This run uses the ASAP7 PDK with modified .lib files. The gates' delay, capacitance and power values were changed, so the results differ from those of the original ASAP7. The other PDK files (.lef, .gds, wire RC) are unchanged.

<file path="src/rtl/sdl_video_pipe.sv">
// sdl_video_pipe: raster timing generator plus output pipeline.
// The counters produce renderer coordinates. The matching enable/sync/eof sideband is
// delayed to line up with the renderer's fixed latency. A final register stage pairs that
// sideband with the returned colour, which is widened to the display depth.
module sdl_video_pipe #(
  parameter int   H_ACTIVE = 800,
  parameter int   H_FP     = 24,
  parameter int   H_SYNC   = 72,
  parameter int   H_BP     = 128,
  parameter int   V_ACTIVE = 600,
  parameter int   V_FP     = 1,
  parameter int   V_SYNC   = 2,
  parameter int   V_BP     = 22,
  parameter int   H_W      = 11,
  parameter int   V_W      = 10,
  parameter logic SYNC_POL = 1'b1,
  parameter int   REND_LAT = 0,
  parameter int   IN_CW    = 4,
  parameter int   OUT_CW   = 8,
  parameter int   FRM_W    = 16
) (
  input  logic              pixel_clk,
  input  logic              sim_rst,
  input  logic              run,
  output logic [H_W-1:0]    h_coord,
  output logic [V_W-1:0]    v_coord,
  input  logic [IN_CW-1:0]  red,
  input  logic [IN_CW-1:0]  green,
  input  logic [IN_CW-1:0]  blue,
  output logic [H_W-1:0]    sdl_sx,
  output logic [V_W-1:0]    sdl_sy,
  output logic              sdl_de,
  output logic [OUT_CW-1:0] sdl_r,
  output logic [OUT_CW-1:0] sdl_g,
  output logic [OUT_CW-1:0] sdl_b,
  output logic              h_sync,
  output logic              v_sync,
  output logic              eof,
  output logic [FRM_W-1:0]  frame_cnt
);

  localparam int H_TOTAL = H_ACTIVE + H_FP + H_SYNC + H_BP;
  localparam int V_TOTAL = V_ACTIVE + V_FP + V_SYNC + V_BP;

  localparam logic [H_W-1:0] H_LAST  = H_W'(H_TOTAL - 1);
  localparam logic [H_W-1:0] H_ACT_C = H_W'(H_ACTIVE);
  localparam logic [H_W-1:0] HS_BEG  = H_W'(H_ACTIVE + H_FP);
  localparam logic [H_W-1:0] HS_END  = H_W'(H_ACTIVE + H_FP + H_SYNC);
  localparam logic [H_W-1:0] H_ONE   = H_W'(1);
  localparam logic [V_W-1:0] V_LAST  = V_W'(V_TOTAL - 1);
  localparam logic [V_W-1:0] V_ACT_C = V_W'(V_ACTIVE);
  localparam logic [V_W-1:0] VS_BEG  = V_W'(V_ACTIVE + V_FP);
  localparam logic [V_W-1:0] VS_END  = V_W'(V_ACTIVE + V_FP + V_SYNC);
  localparam logic [V_W-1:0] V_ONE   = V_W'(1);
  localparam logic [FRM_W-1:0] FRM_ONE = FRM_W'(1);

  // Sideband bundle, MSB first: {x, y, de, hs (polarity applied), vs (polarity applied), eof}
  localparam int SB_W = H_W + V_W + 4;
  localparam logic [SB_W-1:0] SB_RST = {{(H_W + V_W + 1){1'b0}}, ~SYNC_POL, ~SYNC_POL, 1'b0};

  // MSB-first bit replication of a channel up to the display depth, truncated
  function automatic logic [OUT_CW-1:0] widen(input logic [IN_CW-1:0] c);
    logic [OUT_CW-1:0] w;
    w = '0;
    for (int i = 0; i < OUT_CW; i++) begin
      w[OUT_CW-1-i] = c[IN_CW-1-(i % IN_CW)];
    end
    return w;
  endfunction

  logic [H_W-1:0]  h_cnt_r;
  logic [V_W-1:0]  v_cnt_r;
  logic            de_raw_s;
  logic            hs_raw_s;
  logic            vs_raw_s;
  logic            eof_raw_s;
  logic [SB_W-1:0] sb_raw_s;
  logic [SB_W-1:0] sb_al_s;
  logic [H_W-1:0]  al_x_s;
  logic [V_W-1:0]  al_y_s;
  logic            al_de_s;
  logic            al_hs_s;
  logic            al_vs_s;
  logic            al_eof_s;

  // Raster counters: h wraps per line, v advances on each h wrap; both freeze while run is low
  always_ff @(posedge pixel_clk or posedge sim_rst) begin
    if (sim_rst) begin
      h_cnt_r <= '0;
      v_cnt_r <= '0;
    end else if (run) begin
      if (h_cnt_r == H_LAST) begin
        h_cnt_r <= '0;
        if (v_cnt_r == V_LAST) begin
          v_cnt_r <= '0;
        end else begin
          v_cnt_r <= v_cnt_r + V_ONE;
        end
      end else begin
        h_cnt_r <= h_cnt_r + H_ONE;
      end
    end
  end

  assign h_coord = h_cnt_r;
  assign v_coord = v_cnt_r;

  // Raw enable/sync/eof decode. eof is gated by run so a frozen last pixel never re-fires.
  always_comb begin
    de_raw_s  = (h_cnt_r < H_ACT_C) && (v_cnt_r < V_ACT_C);
    hs_raw_s  = (h_cnt_r >= HS_BEG) && (h_cnt_r < HS_END);
    vs_raw_s  = (v_cnt_r >= VS_BEG) && (v_cnt_r < VS_END);
    eof_raw_s = (h_cnt_r == H_LAST) && (v_cnt_r == V_LAST) && run;
    sb_raw_s  = {h_cnt_r, v_cnt_r, de_raw_s,
                 (hs_raw_s ? SYNC_POL : ~SYNC_POL),
                 (vs_raw_s ? SYNC_POL : ~SYNC_POL),
                 eof_raw_s};
  end

  generate
    if (REND_LAT == 0) begin : g_nodelay
      assign sb_al_s = sb_raw_s;
    end else begin : g_delay
      logic [SB_W-1:0] pipe_r [REND_LAT];

      // Alignment delay line; always shifts so issued coordinates drain while run is low
      always_ff @(posedge pixel_clk or posedge sim_rst) begin
        if (sim_rst) begin
          for (int i = 0; i < REND_LAT; i++) begin
            pipe_r[i] <= SB_RST;
          end
        end else begin
          pipe_r[0] <= sb_raw_s;
          for (int i = 1; i < REND_LAT; i++) begin
            pipe_r[i] <= pipe_r[i-1];
          end
        end
      end

      assign sb_al_s = pipe_r[REND_LAT-1];
    end
  endgenerate

  assign al_x_s   = sb_al_s[SB_W-1 -: H_W];
  assign al_y_s   = sb_al_s[SB_W-H_W-1 -: V_W];
  assign al_de_s  = sb_al_s[3];
  assign al_hs_s  = sb_al_s[2];
  assign al_vs_s  = sb_al_s[1];
  assign al_eof_s = sb_al_s[0];

  // Output register: pairs aligned sideband with this cycle's colour, blanks outside the active area
  always_ff @(posedge pixel_clk or posedge sim_rst) begin
    if (sim_rst) begin
      sdl_sx    <= '0;
      sdl_sy    <= '0;
      sdl_de    <= 1'b0;
      sdl_r     <= '0;
      sdl_g     <= '0;
      sdl_b     <= '0;
      h_sync    <= ~SYNC_POL;
      v_sync    <= ~SYNC_POL;
      eof       <= 1'b0;
      frame_cnt <= '0;
    end else begin
      sdl_sx <= al_x_s;
      sdl_sy <= al_y_s;
      sdl_de <= al_de_s;
      sdl_r  <= al_de_s ? widen(red)   : '0;
      sdl_g  <= al_de_s ? widen(green) : '0;
      sdl_b  <= al_de_s ? widen(blue)  : '0;
      h_sync <= al_hs_s;
      v_sync <= al_vs_s;
      eof    <= al_eof_s;
      if (al_eof_s) begin
        frame_cnt <= frame_cnt + FRM_ONE;
      end else begin
        frame_cnt <= frame_cnt;
      end
    end
  end

endmodule

</file>
<file path="config.mk">
export PLATFORM = asap7
export DESIGN_NAME = sdl_video_pipe
export DESIGN_NICKNAME = d
export VERILOG_FILES = /design/src/rtl/sdl_video_pipe.sv
export SDC_FILE = /design/constraint.sdc
export NUM_CORES = 1
export LEC_CHECK = 0
export BUFFER_PORTS_ARGS = -buffer_cell BUFx2_ASAP7_75t_R
export CAP_MARGIN = 20
export CORE_MARGIN = 1.5
export CORE_UTILIZATION = 40
export CORNER = TC
export CTS_CLUSTER_SIZE = 30
export DETAILED_ROUTE_END_ITERATION = 6
export PLACE_DENSITY = 0.62
export SYNTH_ARGS = -nofsm -noshare
export SYNTH_HDL_FRONTEND = slang
export SYNTH_SLANG_ARGS = --single-unit
export TC_NLDM_LIB_FILES = /design/modified/asap7sc7p5t_AO_RVT_TT_nldm_211120.lib /design/modified/asap7sc7p5t_INVBUF_RVT_TT_nldm_220122.lib /design/modified/asap7sc7p5t_OA_RVT_TT_nldm_211120.lib /design/modified/asap7sc7p5t_SIMPLE_RVT_TT_nldm_211120.lib /design/modified/asap7sc7p5t_SEQ_RVT_TT_nldm_220123.lib
</file>
<file path="constraint.sdc">
# times in ps, capacitances in fF
create_clock -name pixel_clk -period 285 [get_ports pixel_clk]
set_input_delay 57 -clock pixel_clk [delete_from_list [all_inputs] [get_ports pixel_clk]]
set_output_delay 57 -clock pixel_clk [all_outputs]
set_load 1 [all_outputs]
</file>
<file path="asap7_excerpts/config.mk">
# Excerpt of asap7/config.mk
# A value set with ?= is a default, which the design's own settings replace.
export DONT_USE_CELLS          = *x1p*_ASAP7* *xp*_ASAP7*
export DONT_USE_CELLS          += SDF* ICG*
export IO_PLACER_H             ?= M4
export IO_PLACER_V             ?= M5
export MIN_ROUTING_LAYER       ?= M2
export MIN_CLK_ROUTING_LAYER   ?= M4
export MAX_ROUTING_LAYER       ?= M7
</file>
<file path="asap7_excerpts/tech.lef">
# Excerpt of asap7/lef/asap7_tech_1x_201209.lef
LAYER M1
  TYPE ROUTING ;
  DIRECTION VERTICAL ;
  PITCH 0.036 ;
  WIDTH 0.018 ;
END M1
LAYER M2
  TYPE ROUTING ;
  DIRECTION HORIZONTAL ;
  WIDTH 0.018 ;
  PITCH 0.045 0.036 ;
END M2
LAYER M3
  TYPE ROUTING ;
  DIRECTION VERTICAL ;
  PITCH 0.036 ;
  WIDTH 0.018 ;
END M3
LAYER M4
  TYPE ROUTING ;
  DIRECTION HORIZONTAL ;
  PITCH 0.048 ;
  WIDTH 0.024 ;
END M4
LAYER M5
  TYPE ROUTING ;
  DIRECTION VERTICAL ;
  PITCH 0.048 ;
  WIDTH 0.024 ;
END M5
LAYER M6
  TYPE ROUTING ;
  DIRECTION HORIZONTAL ;
  PITCH 0.064 ;
  WIDTH 0.032 ;
END M6
LAYER M7
  TYPE ROUTING ;
  DIRECTION VERTICAL ;
  PITCH 0.064 ;
  WIDTH 0.032 ;
  TYPE ROUTING ;
  DIRECTION VERTICAL ;
END M7
# Excerpt of asap7/lef/asap7sc7p5t_28_R_1x_220121a.lef
SITE asap7sc7p5t
  CLASS CORE ;
  SIZE 0.054 BY 0.270 ;
END asap7sc7p5t
</file>
<file path="asap7_excerpts/setRC.tcl">
# Excerpt of asap7/setRC.tcl
# Resistance in kohm and capacitance in fF, per um of wire. Final timing uses extracted values instead.
set_layer_rc -layer M2 -resistance 4.62311E-02 -capacitance 1.84542E-01
set_layer_rc -layer M3 -resistance 3.63251E-02 -capacitance 1.53955E-01
set_layer_rc -layer M4 -resistance 2.03083E-02 -capacitance 1.89434E-01
set_layer_rc -layer M5 -resistance 1.93005E-02 -capacitance 1.71593E-01
set_layer_rc -layer M6 -resistance 1.18619E-02 -capacitance 1.76146E-01
set_layer_rc -layer M7 -resistance 1.25311E-02 -capacitance 1.47030E-01
set_wire_rc -signal -resistance 3.23151E-02 -capacitance 1.73323E-01
set_wire_rc -clock -resistance 5.13971E-02 -capacitance 1.44549E-01
</file>
<file path="asap7_excerpts/modified/cells.lib">
/* modified .lib: these are not the original PDK's values */
/* An excerpt, not the whole library; the values are the modified ones that the flow read. Cells:
   for some kinds of gate, the type with the most instances after synthesis (run 1). It also covers
   part of the worst setup path after synthesis (run 1). Delay tables are given for some arcs of
   that path, cut to the rows and columns near its slews and loads. Of an arc's conditions, only
   those that set its delay on the path are kept. Further tables are examples, with their first few
   index points only. Units and nominal conditions, the same in each file, are given once. Other
   cells, attributes and tables are omitted. */
/* /design/modified/asap7sc7p5t_AO_RVT_TT_nldm_211120.lib (modified) */
library (asap7sc7p5t_AO_RVT_TT_nldm_211120) {
  delay_model : table_lookup;
  capacitive_load_unit (1,ff);
  leakage_power_unit : "1pW";
  time_unit : "1ps";
  voltage_unit : "1V";
  nom_voltage : 0.7;
  lu_table_template (delay_template_7x7_x1) {
    variable_1 : input_net_transition;
    variable_2 : total_output_net_capacitance;
  }
  cell (AOI21x1_ASAP7_75t_R) {
    area : 0.11664;
    leakage_power () {
      value : 143.464;
    }
    pin (Y) {
      direction : output;
      function : "(!A1 * !B) + (!A2 * !B)";
      timing () {
        related_pin : "A1";
        timing_sense : negative_unate;
        timing_type : combinational;
        cell_rise (delay_template_7x7_x1) {
          index_1 ("5, 10");
          index_2 ("0.36, 0.72, 1.44");
          values ( \
            "6.41471, 7.61434, 9.91942", \
            "7.39385, 8.58211, 10.901" \
          );
        }
      }
    }
    pin (A1) {
      direction : input;
      capacitance : 0.901141;
    }
    pin (A2) {
      direction : input;
      capacitance : 0.780264;
    }
    pin (B) {
      direction : input;
      capacitance : 0.91884;
    }
  }
}
/* /design/modified/asap7sc7p5t_INVBUF_RVT_TT_nldm_220122.lib (modified) */
library (asap7sc7p5t_INVBUF_RVT_TT_nldm_211120) {
  lu_table_template (delay_template_7x7_x1) {
    variable_1 : input_net_transition;
    variable_2 : total_output_net_capacitance;
  }
  power_lut_template (power_template_7x7_x1) {
    variable_1 : input_transition_time;
    variable_2 : total_output_net_capacitance;
  }
  cell (BUFx2_ASAP7_75t_R) {
    area : 0.0729;
    leakage_power () {
      value : 289.223;
    }
    pin (Y) {
      direction : output;
      function : "A";
    }
    pin (A) {
      direction : input;
      capacitance : 0.432766;
    }
  }
  cell (BUFx6f_ASAP7_75t_R) {
    area : 0.1458;
    pin (Y) {
      direction : output;
      function : "A";
      timing () {
        related_pin : "A";
        timing_sense : positive_unate;
        timing_type : combinational;
        cell_fall (delay_template_7x7_x1) {
          index_1 ("5, 10, 20, 40");
          index_2 ("2.88, 5.76, 11.52");
          values ( \
            "11.8918, 13.5782, 16.3981", \
            "13.2644, 14.9521, 17.7777", \
            "15.9453, 17.6092, 20.435", \
            "20.4553, 22.2017, 25.1257" \
          );
        }
      }
    }
    pin (A) {
      direction : input;
      capacitance : 0.974325;
    }
  }
  cell (INVx1_ASAP7_75t_R) {
    area : 0.04374;
    leakage_power () {
      value : 61.3906;
    }
    pin (Y) {
      direction : output;
      function : "!A";
      timing () {
        related_pin : "A";
        timing_sense : negative_unate;
        timing_type : combinational;
        cell_rise (delay_template_7x7_x1) {
          index_1 ("5, 10");
          index_2 ("0.72, 1.44, 2.88");
          values ( \
            "4.21336, 6.00316, 9.50105", \
            "5.30661, 7.0857, 10.5609" \
          );
        }
      }
      internal_power () {
        related_pin : "A";
        rise_power (power_template_7x7_x1) {
          index_1 ("5, 10, 20");
          index_2 ("0.72, 1.44, 2.88");
          values ( \
            "0.108203, 0.111034, 0.112946", \
            "0.103451, 0.106122, 0.10694", \
            "0.101785, 0.103473, 0.106829" \
          );
        }
      }
    }
    pin (A) {
      direction : input;
      capacitance : 0.51454;
    }
  }
}
/* /design/modified/asap7sc7p5t_OA_RVT_TT_nldm_211120.lib (modified) */
library (asap7sc7p5t_OA_RVT_TT_nldm_211120) {
  lu_table_template (delay_template_7x7_x1) {
    variable_1 : input_net_transition;
    variable_2 : total_output_net_capacitance;
  }
  cell (OAI21x1_ASAP7_75t_R) {
    area : 0.11664;
    leakage_power () {
      value : 145.688;
    }
    pin (Y) {
      direction : output;
      function : "(!A1 * !A2) + (!B)";
      timing () {
        related_pin : "A1";
        timing_sense : negative_unate;
        timing_type : combinational;
        cell_rise (delay_template_7x7_x1) {
          index_1 ("5, 10, 20");
          index_2 ("0.72, 1.44, 2.88");
          values ( \
            "9.7117, 12.3905, 17.707", \
            "11.1377, 13.8434, 19.1934", \
            "14.0955, 16.9416, 22.3102" \
          );
        }
      }
    }
    pin (A1) {
      direction : input;
      capacitance : 0.845424;
    }
    pin (A2) {
      direction : input;
      capacitance : 0.723898;
    }
    pin (B) {
      direction : input;
      capacitance : 0.950524;
    }
  }
}
/* /design/modified/asap7sc7p5t_SIMPLE_RVT_TT_nldm_211120.lib (modified) */
library (asap7sc7p5t_SIMPLE_RVT_TT_nldm_211120) {
  lu_table_template (delay_template_7x7_x1) {
    variable_1 : input_net_transition;
    variable_2 : total_output_net_capacitance;
  }
  power_lut_template (power_template_7x7_x1) {
    variable_1 : input_transition_time;
    variable_2 : total_output_net_capacitance;
  }
  cell (AND2x2_ASAP7_75t_R) {
    area : 0.08748;
    leakage_power () {
      value : 155.777;
    }
    pin (Y) {
      direction : output;
      function : "(A * B)";
      timing () {
        related_pin : "A";
        timing_sense : positive_unate;
        timing_type : combinational;
        cell_rise (delay_template_7x7_x1) {
          index_1 ("5, 10, 20");
          index_2 ("1.44, 2.88, 5.76");
          values ( \
            "10.3994, 12.3171, 15.6488", \
            "11.0477, 12.9596, 16.3041", \
            "12.2832, 14.1918, 17.5278" \
          );
        }
      }
    }
    pin (A) {
      direction : input;
      capacitance : 0.391494;
    }
    pin (B) {
      direction : input;
      capacitance : 0.426321;
    }
  }
  cell (NAND2x1_ASAP7_75t_R) {
    area : 0.08748;
    leakage_power () {
      value : 93.0602;
    }
    pin (Y) {
      direction : output;
      function : "(!A) + (!B)";
      timing () {
        related_pin : "A";
        timing_sense : negative_unate;
        timing_type : combinational;
        cell_rise (delay_template_7x7_x1) {
          index_1 ("5, 10");
          index_2 ("0.72, 1.44, 2.88");
          values ( \
            "7.47151, 9.60574, 13.7684", \
            "8.7066, 10.9109, 15.0597" \
          );
        }
      }
    }
    pin (A) {
      direction : input;
      capacitance : 0.732735;
    }
    pin (B) {
      direction : input;
      capacitance : 0.732845;
    }
  }
  cell (NOR2x1_ASAP7_75t_R) {
    area : 0.08748;
    leakage_power () {
      value : 89.4485;
    }
    pin (Y) {
      direction : output;
      function : "(!A * !B)";
      timing () {
        related_pin : "A";
        timing_sense : negative_unate;
        timing_type : combinational;
        cell_rise (delay_template_7x7_x1) {
          index_1 ("5, 10, 20");
          index_2 ("0.72, 1.44");
          values ( \
            "5.50771, 7.17269", \
            "6.40001, 8.07812", \
            "7.81672, 9.68403" \
          );
        }
      }
    }
    pin (A) {
      direction : input;
      capacitance : 0.690938;
    }
    pin (B) {
      direction : input;
      capacitance : 0.701854;
    }
  }
  cell (OR3x1_ASAP7_75t_R) {
    area : 0.08748;
    leakage_power () {
      value : 156.083;
    }
    pin (Y) {
      direction : output;
      function : "(A) + (B) + (C)";
    }
    pin (A) {
      direction : input;
      capacitance : 0.425886;
    }
    pin (B) {
      direction : input;
      capacitance : 0.398205;
    }
    pin (C) {
      direction : input;
      capacitance : 0.398411;
    }
  }
  cell (OR4x1_ASAP7_75t_R) {
    area : 0.10206;
    pin (Y) {
      direction : output;
      function : "(A) + (B) + (C) + (D)";
      timing () {
        related_pin : "A";
        timing_sense : positive_unate;
        timing_type : combinational;
        cell_fall (delay_template_7x7_x1) {
          index_1 ("5, 10");
          index_2 ("1.44, 2.88, 5.76, 11.52");
          values ( \
            "21.8636, 25.8764, 32.6147, 44.6469", \
            "22.3346, 26.3671, 33.0977, 45.126" \
          );
        }
      }
      timing () {
        related_pin : "B";
        timing_sense : positive_unate;
        timing_type : combinational;
        cell_fall (delay_template_7x7_x1) {
          index_1 ("10, 20, 40");
          index_2 ("0.72, 1.44");
          values ( \
            "21.5667, 24.0547", \
            "22.8971, 25.3786", \
            "25.7279, 28.201" \
          );
        }
      }
    }
    pin (A) {
      direction : input;
      capacitance : 0.429246;
    }
    pin (B) {
      direction : input;
      capacitance : 0.397336;
    }
    pin (C) {
      direction : input;
      capacitance : 0.394399;
    }
    pin (D) {
      direction : input;
      capacitance : 0.408407;
    }
  }
  cell (OR5x1_ASAP7_75t_R) {
    area : 0.11664;
    pin (Y) {
      direction : output;
      function : "(A) + (B) + (C) + (D) + (E)";
      timing () {
        related_pin : "E";
        timing_sense : positive_unate;
        timing_type : combinational;
        cell_fall (delay_template_7x7_x1) {
          index_1 ("5, 10");
          index_2 ("0.72, 1.44");
          values ( \
            "27.7112, 30.4913", \
            "28.3834, 31.1411" \
          );
        }
      }
    }
    pin (A) {
      direction : input;
      capacitance : 0.371996;
    }
    pin (B) {
      direction : input;
      capacitance : 0.33816;
    }
    pin (C) {
      direction : input;
      capacitance : 0.336964;
    }
    pin (D) {
      direction : input;
      capacitance : 0.337418;
    }
    pin (E) {
      direction : input;
      capacitance : 0.36428;
    }
  }
  cell (TIEHIx1_ASAP7_75t_R) {
    area : 0.04374;
    leakage_power () {
      value : 1.48185;
    }
    pin (H) {
      direction : output;
      function : "1";
    }
  }
  cell (XNOR2x1_ASAP7_75t_R) {
    area : 0.17496;
    pin (Y) {
      direction : output;
      function : "(A * B) + (!A * !B)";
      timing () {
        related_pin : "B";
        timing_sense : negative_unate;
        timing_type : combinational;
        when : "!A";
        cell_rise (delay_template_7x7_x1) {
          index_1 ("10, 20");
          index_2 ("0.72, 1.44");
          values ( \
            "8.74213, 10.9655", \
            "10.6196, 12.995" \
          );
        }
      }
    }
    pin (A) {
      direction : input;
      capacitance : 1.54995;
    }
    pin (B) {
      direction : input;
      capacitance : 1.54668;
    }
  }
  cell (XNOR2x2_ASAP7_75t_R) {
    area : 0.16038;
    leakage_power () {
      value : 272.018;
    }
    pin (Y) {
      direction : output;
      function : "(A * B) + (!A * !B)";
      internal_power () {
        related_pin : "B";
        when : "!A";
        rise_power (power_template_7x7_x1) {
          index_1 ("5, 10");
          index_2 ("1.44, 2.88, 5.76");
          values ( \
            "0.519072, 0.527381, 0.535545", \
            "0.514876, 0.52284, 0.530705" \
          );
        }
      }
    }
    pin (A) {
      direction : input;
      capacitance : 0.992108;
    }
    pin (B) {
      direction : input;
      capacitance : 0.959155;
    }
  }
}
/* /design/modified/asap7sc7p5t_SEQ_RVT_TT_nldm_220123.lib (modified) */
library (asap7sc7p5t_SEQ_RVT_TT_nldm_220123) {
  lu_table_template (delay_template_7x7) {
    variable_1 : input_net_transition;
    variable_2 : total_output_net_capacitance;
  }
  power_lut_template (passive_power_template_7x1) {
    variable_1 : input_transition_time;
  }
  cell (DFFASRHQNx1_ASAP7_75t_R) {
    area : 0.37908;
    leakage_power () {
      value : 403.977;
    }
    pin (QN) {
      direction : output;
      function : "IQN";
      timing () {
        related_pin : "CLK";
        timing_sense : non_unate;
        timing_type : rising_edge;
        cell_fall (delay_template_7x7) {
          index_1 ("5, 10");
          index_2 ("1.44, 2.88");
          values ( \
            "46.5064, 53.7729", \
            "47.8863, 55.1563" \
          );
        }
      }
    }
    pin (CLK) {
      direction : input;
      capacitance : 0.333287;
      internal_power () {
        when : "(!D * !RESETN * !SETN * !QN)";
        rise_power (passive_power_template_7x1) {
          index_1 ("5, 10, 20");
          values ( \
            "0.19225, 0.190158, 0.186644" \
          );
        }
      }
    }
    pin (D) {
      direction : input;
      capacitance : 0.404409;
    }
    pin (RESETN) {
      direction : input;
      capacitance : 0.532649;
    }
    pin (SETN) {
      direction : input;
      capacitance : 0.777204;
    }
    ff (IQN,IQNN) {
      clear : "!SETN";
      clocked_on : "CLK";
      next_state : "!D";
      preset : "!RESETN";
    }
  }
}
</file>
(results with the modified .lib)
The excerpt's cells in the synthesized netlist (run 1) --
Instances and area:
- INVx1 | number 78, area 3.412 µm²
- DFFASRHQNx1 | number 74, area 28.052 µm²
- XNOR2x2 | number 17, area 2.726 µm²
- AND2x2 | number 16, area 1.400 µm²
- BUFx2 | number 16, area 1.166 µm²
- OR3x1 | number 13, area 1.137 µm²
- OR4x1 | number 12, area 1.225 µm²
- XNOR2x1 | number 8, area 1.400 µm²
- NOR2x1 | number 8, area 0.700 µm²
- OR5x1 | number 7, area 0.816 µm²
- OAI21x1 | number 5, area 0.583 µm²
- BUFx6f | number 3, area 0.437 µm²
- AOI21x1 | number 2, area 0.233 µm²
- NAND2x1 | number 2, area 0.175 µm²
- TIEHIx1 | number 1, area 0.044 µm²
- types not in the excerpt (8) | number 26, area 2.552 µm²
- all cells | number 288, area 46.058 µm²

Slew, load and delay along the worst setup path after synthesis (run 1) --
OpenSTA, ideal clock, no wires.
Start of the path: path kind register to register, clock arrival at the launching flip-flop 0.0 ps
Arc by arc:
- DFFASRHQNx1 | arc CLK to QN, edges rise to fall, slew at the input 0.0 ps, fanout 5, load capacitance 2.74 fF, cell delay 51.7 ps, output arrival 51.7 ps
- OR4x1 | arc B to Y, edges fall to fall, slew at the input 29.7 ps, fanout 2, load capacitance 0.76 fF, cell delay 24.4 ps, output arrival 76.1 ps
- OR5x1 | arc E to Y, edges fall to fall, slew at the input 8.8 ps, fanout 1, load capacitance 0.97 fF, cell delay 29.2 ps, output arrival 105.3 ps
- BUFx6f | arc A to Y, edges fall to fall, slew at the input 11.1 ps, fanout 9, load capacitance 4.16 fF, cell delay 14.3 ps, output arrival 119.6 ps
- OR4x1 | arc A to Y, edges fall to fall, slew at the input 7.1 ps, fanout 9, load capacitance 3.91 fF, cell delay 28.5 ps, output arrival 148.1 ps
- BUFx6f | arc A to Y, edges fall to fall, slew at the input 21.5 ps, fanout 10, load capacitance 6.07 fF, cell delay 18.1 ps, output arrival 166.2 ps
- OR4x1 | arc A to Y, edges fall to fall, slew at the input 8.9 ps, fanout 1, load capacitance 1.55 fF, cell delay 22.5 ps, output arrival 188.7 ps
- XNOR2x1 | arc B to Y, edges fall to rise, slew at the input 12.1 ps, fanout 1, load capacitance 0.40 fF, cell delay 8.2 ps, output arrival 196.9 ps
At the end point: data arrival time 196.9 ps, data required time 269.8 ps, path slack 73.0 ps

(results with the modified .lib)
==> out/summary.txt, run 1 <==
CP arrival: 278 ps
Worst skew pair latency: 43 ps
Grt total ovfl: 0
Setup TNS: 0 ps
# nets final: 470
Worst Tran Pin Value: 136 ps
Post-CTS setup buffers: 0
Sw Pwr: 0.220 mW
Critical path origin: h_coord[6]$_DFFE_PP0P_
# resized after CTS: 0
Hold Path Class: input port to register
Worst reg2reg endpoint: frame_cnt[5]$_DFFE_PP0P_
Setup violators final: 0
I/O Buffers: 100
GR Util All Layers: 0.0563
Initial Util: 0.409
Int Power: 0.496 mW
Switching portion of total power: 0.307
Via count: 2941
PwrDens: 12100 mW/mm2
Yosys reg bits: 74
Largest net degree at the start of global routing: 75
Post-DRT Antenna Nets: 0
Synthesized area: 46.1 um2
Worst Hold Path EP: sdl_b[3]$_DFF_PP0_
Final wirelength: 851 um
Commonest non-fill, non-tap cell in the layout: BUFx2
Die X: 13.7 um
Hold path depth: 2
Post-synthesis sequential area ratio: 0.609
Clock Path Buffers: 2
N_diodes: 0
Grt M3 use: 0.0994
CTS tree: done
I/O pin count: 101
Share of layout cells above drive strength 1: 0.367
Crit path kind: register to register
Gpl congestion: 0.537
Syn Area/Cell: 0.160 um2
Required time worst endpoint: 315 ps
Hold_sp: blue[3]
DR WL M4: 76 um
Rows: 39
CTS H-tree depth: 3
WL M2: 352 um
Clk slew on worst S/H paths: 15 ps
Unrepaired setup endpoints after global routing: no
Final period util: 0.870
Fin crit period: 248 ps
Crit end category: register
Pleak: 58.6 nW
Drt via density: 5.47
Combinational share of power: 0.326
Clk root buf: BUFx4
CTS Sinks: 74
Placeable Area: 113 um2
R2R Setup Slk: 37 ps
Reg power frac: 0.393
Hold buffers post-CTS: 0
TritonCTS Buffers: 9
Post-DP HPWL: 647 um
Per-cell routed wire length: 1.58 um
Startpoint types: register
Power, Total: 0.715 mW
FF-to-FF Start: h_coord[6]$_DFFE_PP0P_
Status: complete, no violations
Max Cap Violations: 0
Skew final: 2.48 ps
Full die area: 189 um2
Clock power share: 0.281
Drt drc: 0
Post-Syn Instances: 288
Initial DRT Pass Iterations: 3
Final hold violation count: 0
F_max: 4030 MHz
Drt first-iter violations: 68
GR Util M4: 0.0243
M2 Usage GRT: 0.129
Routed wl M3: 376 um
Layer with the highest usage: M2
Library cells used by synthesis: 23
Cell depth of the worst flop-to-flop path: 6
Max Slew Vio Count: 0
Syn-to-layout area delta: 28.3%
Maximum fanout along the worst path: 12
Core Util, Final: 0.525
Most frequent cells in the layout: BUFx2 (102), INVx1 (78), DFFASRHQNx1 (74), TIEHIx1 (74), XNOR2x2 (17)
Relative max-transition margin: 0.575
Global-route wire length before repair: 1.36 mm
Vias in the first global route: 2649
Die Y: 13.7 um
Yosys Warn Count: 1
Peak VDD IR: 0.00564 V
## critical path, cell delays in order (launching register included)
cell,delay (ps)
DFFASRHQNx1,57
OR4x1,27
OR5x1,42
OR4x1,39
BUFx3,24
OR4x1,23
XNOR2x2,21
## synthesized netlist by cell type
| cell | n | area, um2 |
|---|---|---|
| AND2x2 | 16 | 1.40 |
| AND3x1 | 5 | 0.437 |
| AND5x1 | 1 | 0.117 |
| AO21x1 | 1 | 0.0875 |
| AO21x2 | 1 | 0.102 |
| AOI211x1 | 1 | 0.175 |
| AOI21x1 | 2 | 0.233 |
| BUFx2 | 16 | 1.17 |
| BUFx6f | 3 | 0.437 |
| DFFASRHQNx1 | 74 | 28.1 |
| INVx1 | 78 | 3.41 |
| NAND2x1 | 2 | 0.175 |
| NOR2x1 | 8 | 0.700 |
| OA211x2 | 3 | 0.350 |
| OA21x2 | 4 | 0.408 |
| OAI21x1 | 5 | 0.583 |
| OR2x2 | 10 | 0.875 |
| OR3x1 | 13 | 1.14 |
| OR4x1 | 12 | 1.22 |
| OR5x1 | 7 | 0.816 |
| TIEHIx1 | 1 | 0.0437 |
| XNOR2x1 | 8 | 1.40 |
| XNOR2x2 | 17 | 2.73 |
## registers in the layout, summed over array words and instances (netlist names)
register   cells
h_sync         1
eof            1
sdl_de         1
sdl_sx        11
h_coord       11
sdl_b          4
sdl_sy        10
v_sync         1
sdl_g          4
v_coord       10
sdl_r          4
frame_cnt     16
## metrics by stage
| step | instances | hold slack (ps) | setup WS (ps) | area [um2] |
|---|---|---|---|---|
| floorplan | 361 | 41.7 | 73.0 | 49.3 |
| global placement | 522 | 42.8 | 43.2 | 57.4 |
| detailed placement | 522 | 43.1 | 39.9 | 57.4 |
| CTS | 538 | 21.5 | 37.5 | 59.1 |
| global route | 538 | 19.4 | 29.8 | 59.1 |
| finish | 538 | 23.0 | 37.0 | 59.1 |
## cell families (layout without fill, tap and decap cells)
family,count (synthesis),count (layout),share of synthesized area
buffers and inverters,97,196,0.109
flip-flops,74,74,0.609
AND/OR/NAND/NOR,74,74,0.149
XOR/XNOR,25,25,0.0896
AO/OA/AOI/OAI,17,17,0.0421
other,1,74,0.000950
## per-layer routing
metal | part of all wire | vias up
M1 | - | 1106
M5 | 0.054 | 0
M3 | 0.44 | 196
M2 | 0.41 | 1580
M6 | 0 | 0
M7 | 0 | -
M4 | 0.089 | 59
## area by class of cell
type	instances	area, um2
clock buffer	14	1.59
timing repair buffer	102	7.46
clock inverter	2	0.117
multi-input combinational	116	12.9
fill	621	53.5
inverter	78	3.41
sequential	74	28.1
tap	78	2.27
tie	74	3.24
## power by group through the flow
stage / sequential (mW) / clock, mW / combinational (mW)
floorplan: 0.279 / 0 / 0.142
global placement: 0.283 / 0 / 0.238
detailed placement: 0.285 / 0 / 0.238
CTS: 0.281 / 0.205 / 0.239
global route: 0.285 / 0.216 / 0.251
finish: 0.281 / 0.201 / 0.233
## how the worst max path moves through the flow
stage | to | slack (ps) | cells after the start
after global placement | frame_cnt[5]$_DFFE_PP0P_ | 43 | 6
after CTS | frame_cnt[5]$_DFFE_PP0P_ | 38 | 6
after detailed placement | frame_cnt[5]$_DFFE_PP0P_ | 40 | 6
after floorplan | frame_cnt[15]$_DFFE_PP0P_ | 73 | 7
final | frame_cnt[5]$_DFFE_PP0P_ | 37 | 6
after global routing | frame_cnt[5]$_DFFE_PP0P_ | 30 | 6
Power figures use the tool's default switching activity.
==> run 2: changes to the inputs <==
--- a/config.mk
+++ b/config.mk
@@ -12,7 +12,9 @@
 export CORNER = TC
 export CTS_CLUSTER_SIZE = 30
 export DETAILED_ROUTE_END_ITERATION = 6
+export MAX_ROUTING_LAYER = M5
 export PLACE_DENSITY = 0.62
+export SKIP_CTS_REPAIR_TIMING = 1
 export SYNTH_ARGS = -nofsm -noshare
 export SYNTH_HDL_FRONTEND = slang
 export SYNTH_SLANG_ARGS = --single-unit
(results with the modified .lib)
==> run 2 against run 1 <==
  * Wire length is 1.3% lower
  * Cell area down 0.35%
  * Clock skew rose by 0.29 ps
  * Sequential power about the same
  * First-iteration DRC count is 26% lower
  * Die area unchanged
  * Sequential share of layout area grew 0.16 points
  * Non-clock buffer count did not move
  * Clock power fell by 12%
  * Power shrank 3.6%
  * Count of clock-buffer cells in the layout fell by 3
  * Highest routed layer unchanged
==> out/summary.txt, run 2 (synthesis gave the netlist of run 1 again) <==
Peak VDD IR: 0.00487 V (was 0.00564 V)
Startpoint types: register (unchanged)
Final hold violation count: 0 (unchanged)
Drt via density: 5.37 (was 5.47)
Clk slew on worst S/H paths: 15 ps (about the same)
R2R Setup Slk: 36 ps (was 37 ps)
Die X: 13.7 um (unchanged)
Most flops, register: frame_cnt (unchanged)
Slowest stage delay, CP: 58 ps (was 57 ps)
Post-DRT Antenna Nets: 0 (unchanged)
Grt total ovfl: 0 (unchanged)
Relative max-transition margin: 0.507 (was 0.575)
Per-cell routed wire length: 1.56 um (was 1.58 um)
CP arrival: 278 ps (about the same)
I/O Buffers: 100 (unchanged)
Final period util: 0.873 (was 0.870)
Worst Path Buf+Inv: 1 (unchanged)
Vias in the first global route: 2708 (was 2649)
CP top delay family: simple AND/OR/NAND/NOR gates (unchanged)
Maximum fanout along the worst path: 12 (unchanged)
TritonCTS Buffers: 9 (unchanged)
Worst skew pair latency: 43 ps (about the same)
Crit-path cells: OR4x1, OR5x1, OR4x1, BUFx3, OR4x1, XNOR2x2 (unchanged)
Initial Util: 0.409 (unchanged)
Syn-to-layout area delta: 27.9% (was 28.3%)
F_max: 4020 MHz (was 4030 MHz)
Die Y: 13.7 um (unchanged)
Post-DP HPWL: 652 um (was 647 um)
GR Util All Layers: 0.0730 (was 0.0563)
Hold Path Class: input port to register (unchanged)
Pleak: 57.7 nW (was 58.6 nW)
Drt first-iter violations: 50 (was 68)
Largest net degree at the start of global routing: 75 (unchanged)
Final wirelength: 840 um (was 851 um)
Setup TNS: 0 ps (unchanged)
Required time worst endpoint: 315 ps (about the same)
Via count: 2891 (was 2941)
Skew final: 2.77 ps (was 2.48 ps)
Clk root buf: BUFx4 (unchanged)
CTS Sinks: 74 (unchanged)
Hold_ws: 21.9 ps (was 23.0 ps)
Most frequent cells in the layout: BUFx2 (101), INVx1 (78), DFFASRHQNx1 (74), TIEHIx1 (74), XNOR2x2 (17) (was BUFx2 (102), INVx1 (78), DFFASRHQNx1 (74), TIEHIx1 (74), XNOR2x2 (17))
Core Util, Final: 0.523 (was 0.525)
Most used cell, CP: OR4x1 (unchanged)
WL M2: 355 um (was 352 um)
Commonest non-fill, non-tap cell in the layout: BUFx2 (unchanged)
DR WL M4: 62 um (was 76 um)
Max Cap Violations: 0 (unchanged)
# nets final: 470 (unchanged)
Initial DRT Pass Iterations: 4 (was 3)
Clock Path Buffers: 2 (unchanged)
Slowest cell on crit path: DFFASRHQNx1 (unchanged)
Max Slew Vio Count: 0 (unchanged)
Final design area excluding fillers: 58.9 um2 (was 59.1 um2)
Share of layout cells above drive strength 1: 0.367 (unchanged)
Rows: 39 (unchanged)
Status: complete, no violations (unchanged)
Global-route wire length before repair: 1.36 mm (about the same)
N_diodes: 0 (unchanged)
Crit end category: register (unchanged)
Max reg flops: 16 (unchanged)
Fin crit period: 249 ps (was 248 ps)
CTS tree: done (unchanged)
Power, Total: 0.689 mW (was 0.715 mW)
Setup violators final: 0 (unchanged)
CTS H-tree depth: 3 (unchanged)
Gpl congestion: 0.583 (was 0.537)
Unrepaired setup endpoints after global routing: no (unchanged)
PwrDens: 11700 mW/mm2 (was 12100 mW/mm2)
Full die area: 189 um2 (unchanged)
Worst Tran Pin Value: 158 ps (was 136 ps)
Crit path kind: register to register (unchanged)
Placeable Area: 113 um2 (unchanged)
DP Area: 57.4 um2 (unchanged)
Drt drc: 0 (unchanged)
Routed wl M3: 360 um (was 376 um)
I/O pin count: 101 (unchanged)
==> run 2: power by group <==
part	total (mW)	internal, mW	switching, mW
registers	0.281	0.244	0.0363
logic	0.233	0.131	0.102
clock network	0.176	0.0918	0.0841
total	0.689	0.467	0.222
==> run 2: path summary, 6_finish.rpt <==
path | cells past startpoint | endpoint | from
max reg2reg | 6 | frame_cnt[5]$_DFFE_PP0P_ | h_coord[5]$_DFFE_PP0P_
max in group asynchronous | 3 | v_coord[0]$_DFFE_PP0P_ | sim_rst
max | 6 | frame_cnt[5]$_DFFE_PP0P_ | h_coord[5]$_DFFE_PP0P_
min reg2reg | 1 | sdl_sx[1]$_DFF_PP0_ | h_coord[1]$_DFFE_PP0P_
min | 2 | sdl_b[6]$_DFF_PP0_ | blue[2]
min in group asynchronous | 3 | sdl_b[6]$_DFF_PP0_ | sim_rst
==> run 2: layer usage <==
layer	track usage	vias to the layer above	part of all wire
M7	-	-	0
M6	-	0	0
M5	0.0332	0	0.074
M4	0.0221	63	0.074
M3	0.0944	147	0.43
M2	0.130	1576	0.42
M1	-	1105	-
==> run 2: area by class of cell <==
cell class                 instances  area (um2)
fill                             589        53.7
sequential                        74        28.1
multi-input combinational        116        12.9
timing repair buffer             102        7.46
inverter                          78        3.41
tie                               74        3.24
tap                               78        2.27
clock buffer                      11        1.17
clock inverter                     5       0.335
==> run 2: stage by stage <==
step	setup slack, ps	std cells
after detailed placement	39.1	522
after global placement	43.2	522
after global routing	27.2	538
final	36.2	538
after floorplan	73.0	361
after CTS	36.9	538
==> run 3: changes to the inputs <==
--- a/config.mk
+++ b/config.mk
@@ -6,14 +6,13 @@
 export NUM_CORES = 1
 export LEC_CHECK = 0
 export BUFFER_PORTS_ARGS = -buffer_cell BUFx2_ASAP7_75t_R
-export CAP_MARGIN = 20
 export CORE_MARGIN = 1.5
 export CORE_UTILIZATION = 40
 export CORNER = TC
 export CTS_CLUSTER_SIZE = 30
 export DETAILED_ROUTE_END_ITERATION = 6
 export MAX_ROUTING_LAYER = M5
-export PLACE_DENSITY = 0.62
+export SETUP_SLACK_MARGIN = 40.0
 export SKIP_CTS_REPAIR_TIMING = 1
 export SYNTH_ARGS = -nofsm -noshare
 export SYNTH_HDL_FRONTEND = slang
(results with the modified .lib)
==> run 3 against run 2 <==
  * Non-clock buffer count is 7 higher
  * Flip-flop and latch count stayed put
  * Clock power is 9.7% lower
  * Core utilization is 0.39 points higher
  * Critical path depth stayed put
  * Register-to-register slack better by 12 ps
  * Worst setup slack better by 12 ps
  * Largest cell class unchanged
==> out/summary.txt, run 3 (synthesis gave the netlist of run 1 again) <==
Final hold violation count: 0 (unchanged)
Clk root buf: BUFx4 (unchanged)
Placeable Area: 113 um2 (unchanged)
Max Slew Vio Count: 0 (unchanged)
Syn-to-layout area delta: 28.8% (was 27.9%)
Per-cell routed wire length: 1.62 um (was 1.56 um)
CTS Sinks: 74 (unchanged)
Peak VDD IR: 0.00557 V (was 0.00487 V)
Most flops, register: frame_cnt (unchanged)
Initial DRT Pass Iterations: 3 (was 4)
Setup violators final: 0 (unchanged)
Initial Util: 0.409 (unchanged)
I/O pin count: 101 (unchanged)
Required time worst endpoint: 315 ps (about the same)
Fin crit period: 237 ps (was 249 ps)
Last element of the critical path: frame_cnt[5]$_DFFE_PP0P_ (unchanged)
TritonCTS Buffers: 9 (unchanged)
Die X: 13.7 um (unchanged)
Vias in the first global route: 2806 (was 2708)
PwrDens: 11700 mW/mm2 (about the same)
Unrepaired setup endpoints after global routing: no (unchanged)
Pleak: 58.8 nW (was 57.7 nW)
Post-DRT Antenna Nets: 0 (unchanged)
Grt total ovfl: 0 (unchanged)
Clock Path Buffers: 2 (unchanged)
Rows: 39 (unchanged)
Flip-flop and latch area: 28.1 um2 (unchanged)
Hold Path Class: input port to register (unchanged)
Most used cell, CP: OR4x1 (unchanged)
CTS tree: done (unchanged)
Slowest cell on crit path: DFFASRHQNx1 (unchanged)
Gpl congestion: 0.572 (was 0.583)
Worst reg2reg endpoint: frame_cnt[5]$_DFFE_PP0P_ (unchanged)
Critical path origin: h_coord[6]$_DFFE_PP0P_ (was h_coord[5]$_DFFE_PP0P_)
Most frequent cells in the layout: BUFx2 (100), INVx1 (78), DFFASRHQNx1 (74), TIEHIx1 (74), XNOR2x2 (17) (was BUFx2 (101), INVx1 (78), DFFASRHQNx1 (74), TIEHIx1 (74), XNOR2x2 (17))
Hold_sp: blue[0] (was blue[2])
CTS H-tree depth: 3 (unchanged)
N_diodes: 0 (unchanged)
Largest net degree at the start of global routing: 31 (was 75)
F_max: 4220 MHz (was 4020 MHz)
WP depth: 6 (unchanged)
R2R Setup Slk: 48 ps (was 36 ps)
Clk slew on worst S/H paths: 15 ps (about the same)
Final wirelength: 879 um (was 840 um)
Filler Cell Count: 630 (was 589)
Power, Total: 0.694 mW (was 0.689 mW)
Worst Tran Pin Value: 101 ps (was 158 ps)
Share of layout cells above drive strength 1: 0.378 (was 0.367)
Cell depth of the worst flop-to-flop path: 6 (unchanged)
Via count: 2957 (was 2891)
Crit path kind: register to register (unchanged)
Full die area: 189 um2 (unchanged)
CP arrival: 267 ps (was 278 ps)
Die Y: 13.7 um (unchanged)
Status: complete, no violations (unchanged)
Worst Path Buf+Inv: 1 (unchanged)
Drt drc: 0 (unchanged)
# nets final: 477 (was 470)
Setup TNS: 0 ps (unchanged)
Startpoint types: register (unchanged)
Final period util: 0.832 (was 0.873)
Skew final: 2.65 ps (was 2.77 ps)
Crit-path cells: OR4x1, OR5x1, OR4x2, BUFx3, OR4x1, XNOR2x2 (was OR4x1, OR5x1, OR4x1, BUFx3, OR4x1, XNOR2x2)
Multi-input gate area: 13.0 um2 (was 12.9 um2)
GR Util All Layers: 0.0751 (was 0.0730)
Commonest non-fill, non-tap cell in the layout: BUFx2 (unchanged)
Max Cap Violations: 0 (unchanged)
Drt first-iter violations: 28 (was 50)
FF-to-FF Start: h_coord[6]$_DFFE_PP0P_ (was h_coord[5]$_DFFE_PP0P_)
Crit end category: register (unchanged)
Worst skew pair latency: 43 ps (about the same)
Post-DP HPWL: 693 um (was 652 um)
I/O Buffers: 100 (unchanged)
CP top delay family: simple AND/OR/NAND/NOR gates (unchanged)
Max reg flops: 16 (unchanged)
Maximum fanout along the worst path: 10 (was 12)
Drt via density: 5.44 (was 5.37)
Relative max-transition margin: 0.685 (was 0.507)
Global-route wire length before repair: 1.40 mm (was 1.36 mm)
Slowest stage delay, CP: 53 ps (was 58 ps)
==> run 3: cell types whose count changed in the layout (fill, tap and decap cells not counted), sizes merged <==
cell / delta
BUF: +5
INV: +1
==> run 3: final cells by class <==
type | count | share of cell area
inverter | 78 | 0.0575
clock inverter | 6 | 0.00664
timing repair buffer | 109 | 0.136
tie | 74 | 0.0546
sequential | 74 | 0.473
clock buffer | 9 | 0.0155
tap | 78 | 0.0383
multi-input combinational | 116 | 0.218
==> run 3: worst min path at each step <==
stage | slack, ps | cells after the start | to
floorplan | 42 | 1 | sdl_sy[2]$_DFF_PP0_
global placement | 43 | 1 | sdl_sx[1]$_DFF_PP0_
detailed placement | 44 | 1 | sdl_sx[1]$_DFF_PP0_
CTS | 20 | 2 | sdl_b[4]$_DFF_PP0_
global route | 19 | 2 | sdl_g[6]$_DFF_PP0_
finish | 22 | 2 | sdl_b[4]$_DFF_PP0_
==> run 3: routing by layer <==
| metal | share of wire | GRT usage | vias up | wire length, um |
|---|---|---|---|---|
| M1 | - | - | 1115 | - |
| M2 | 0.42 | 0.127 | 1615 | 367 |
| M3 | 0.45 | 0.105 | 164 | 396 |
| M4 | 0.064 | 0.0186 | 63 | 56 |
| M5 | 0.067 | 0.0351 | 0 | 59 |
| M6 | 0 | - | 0 | 0 |
| M7 | 0 | - | - | 0 |
==> run 3: metrics by stage <==
stage	instance area, um2	setup WS [ps]	utilization	hold slack, ps	instances
2_1_floorplan	49.3	73.0	-	41.7	361
3_3_place_gp	57.5	46.8	0.510	43.2	523
3_5_place_dp	57.5	42.8	0.510	44.0	523
4_1_cts	58.8	40.7	0.522	20.5	538
5_1_grt	59.3	42.9	0.527	18.5	544
6_report	59.3	47.8	0.527	22.1	544
==> run 3: where the power goes <==
group	internal [mW]	total (mW)	leakage, nW	switching, mW
logic	0.149	0.257	38.4	0.108
clock network	0.0746	0.159	2.74	0.0839
registers	0.244	0.279	17.6	0.0346
total	0.468	0.694	58.8	0.226
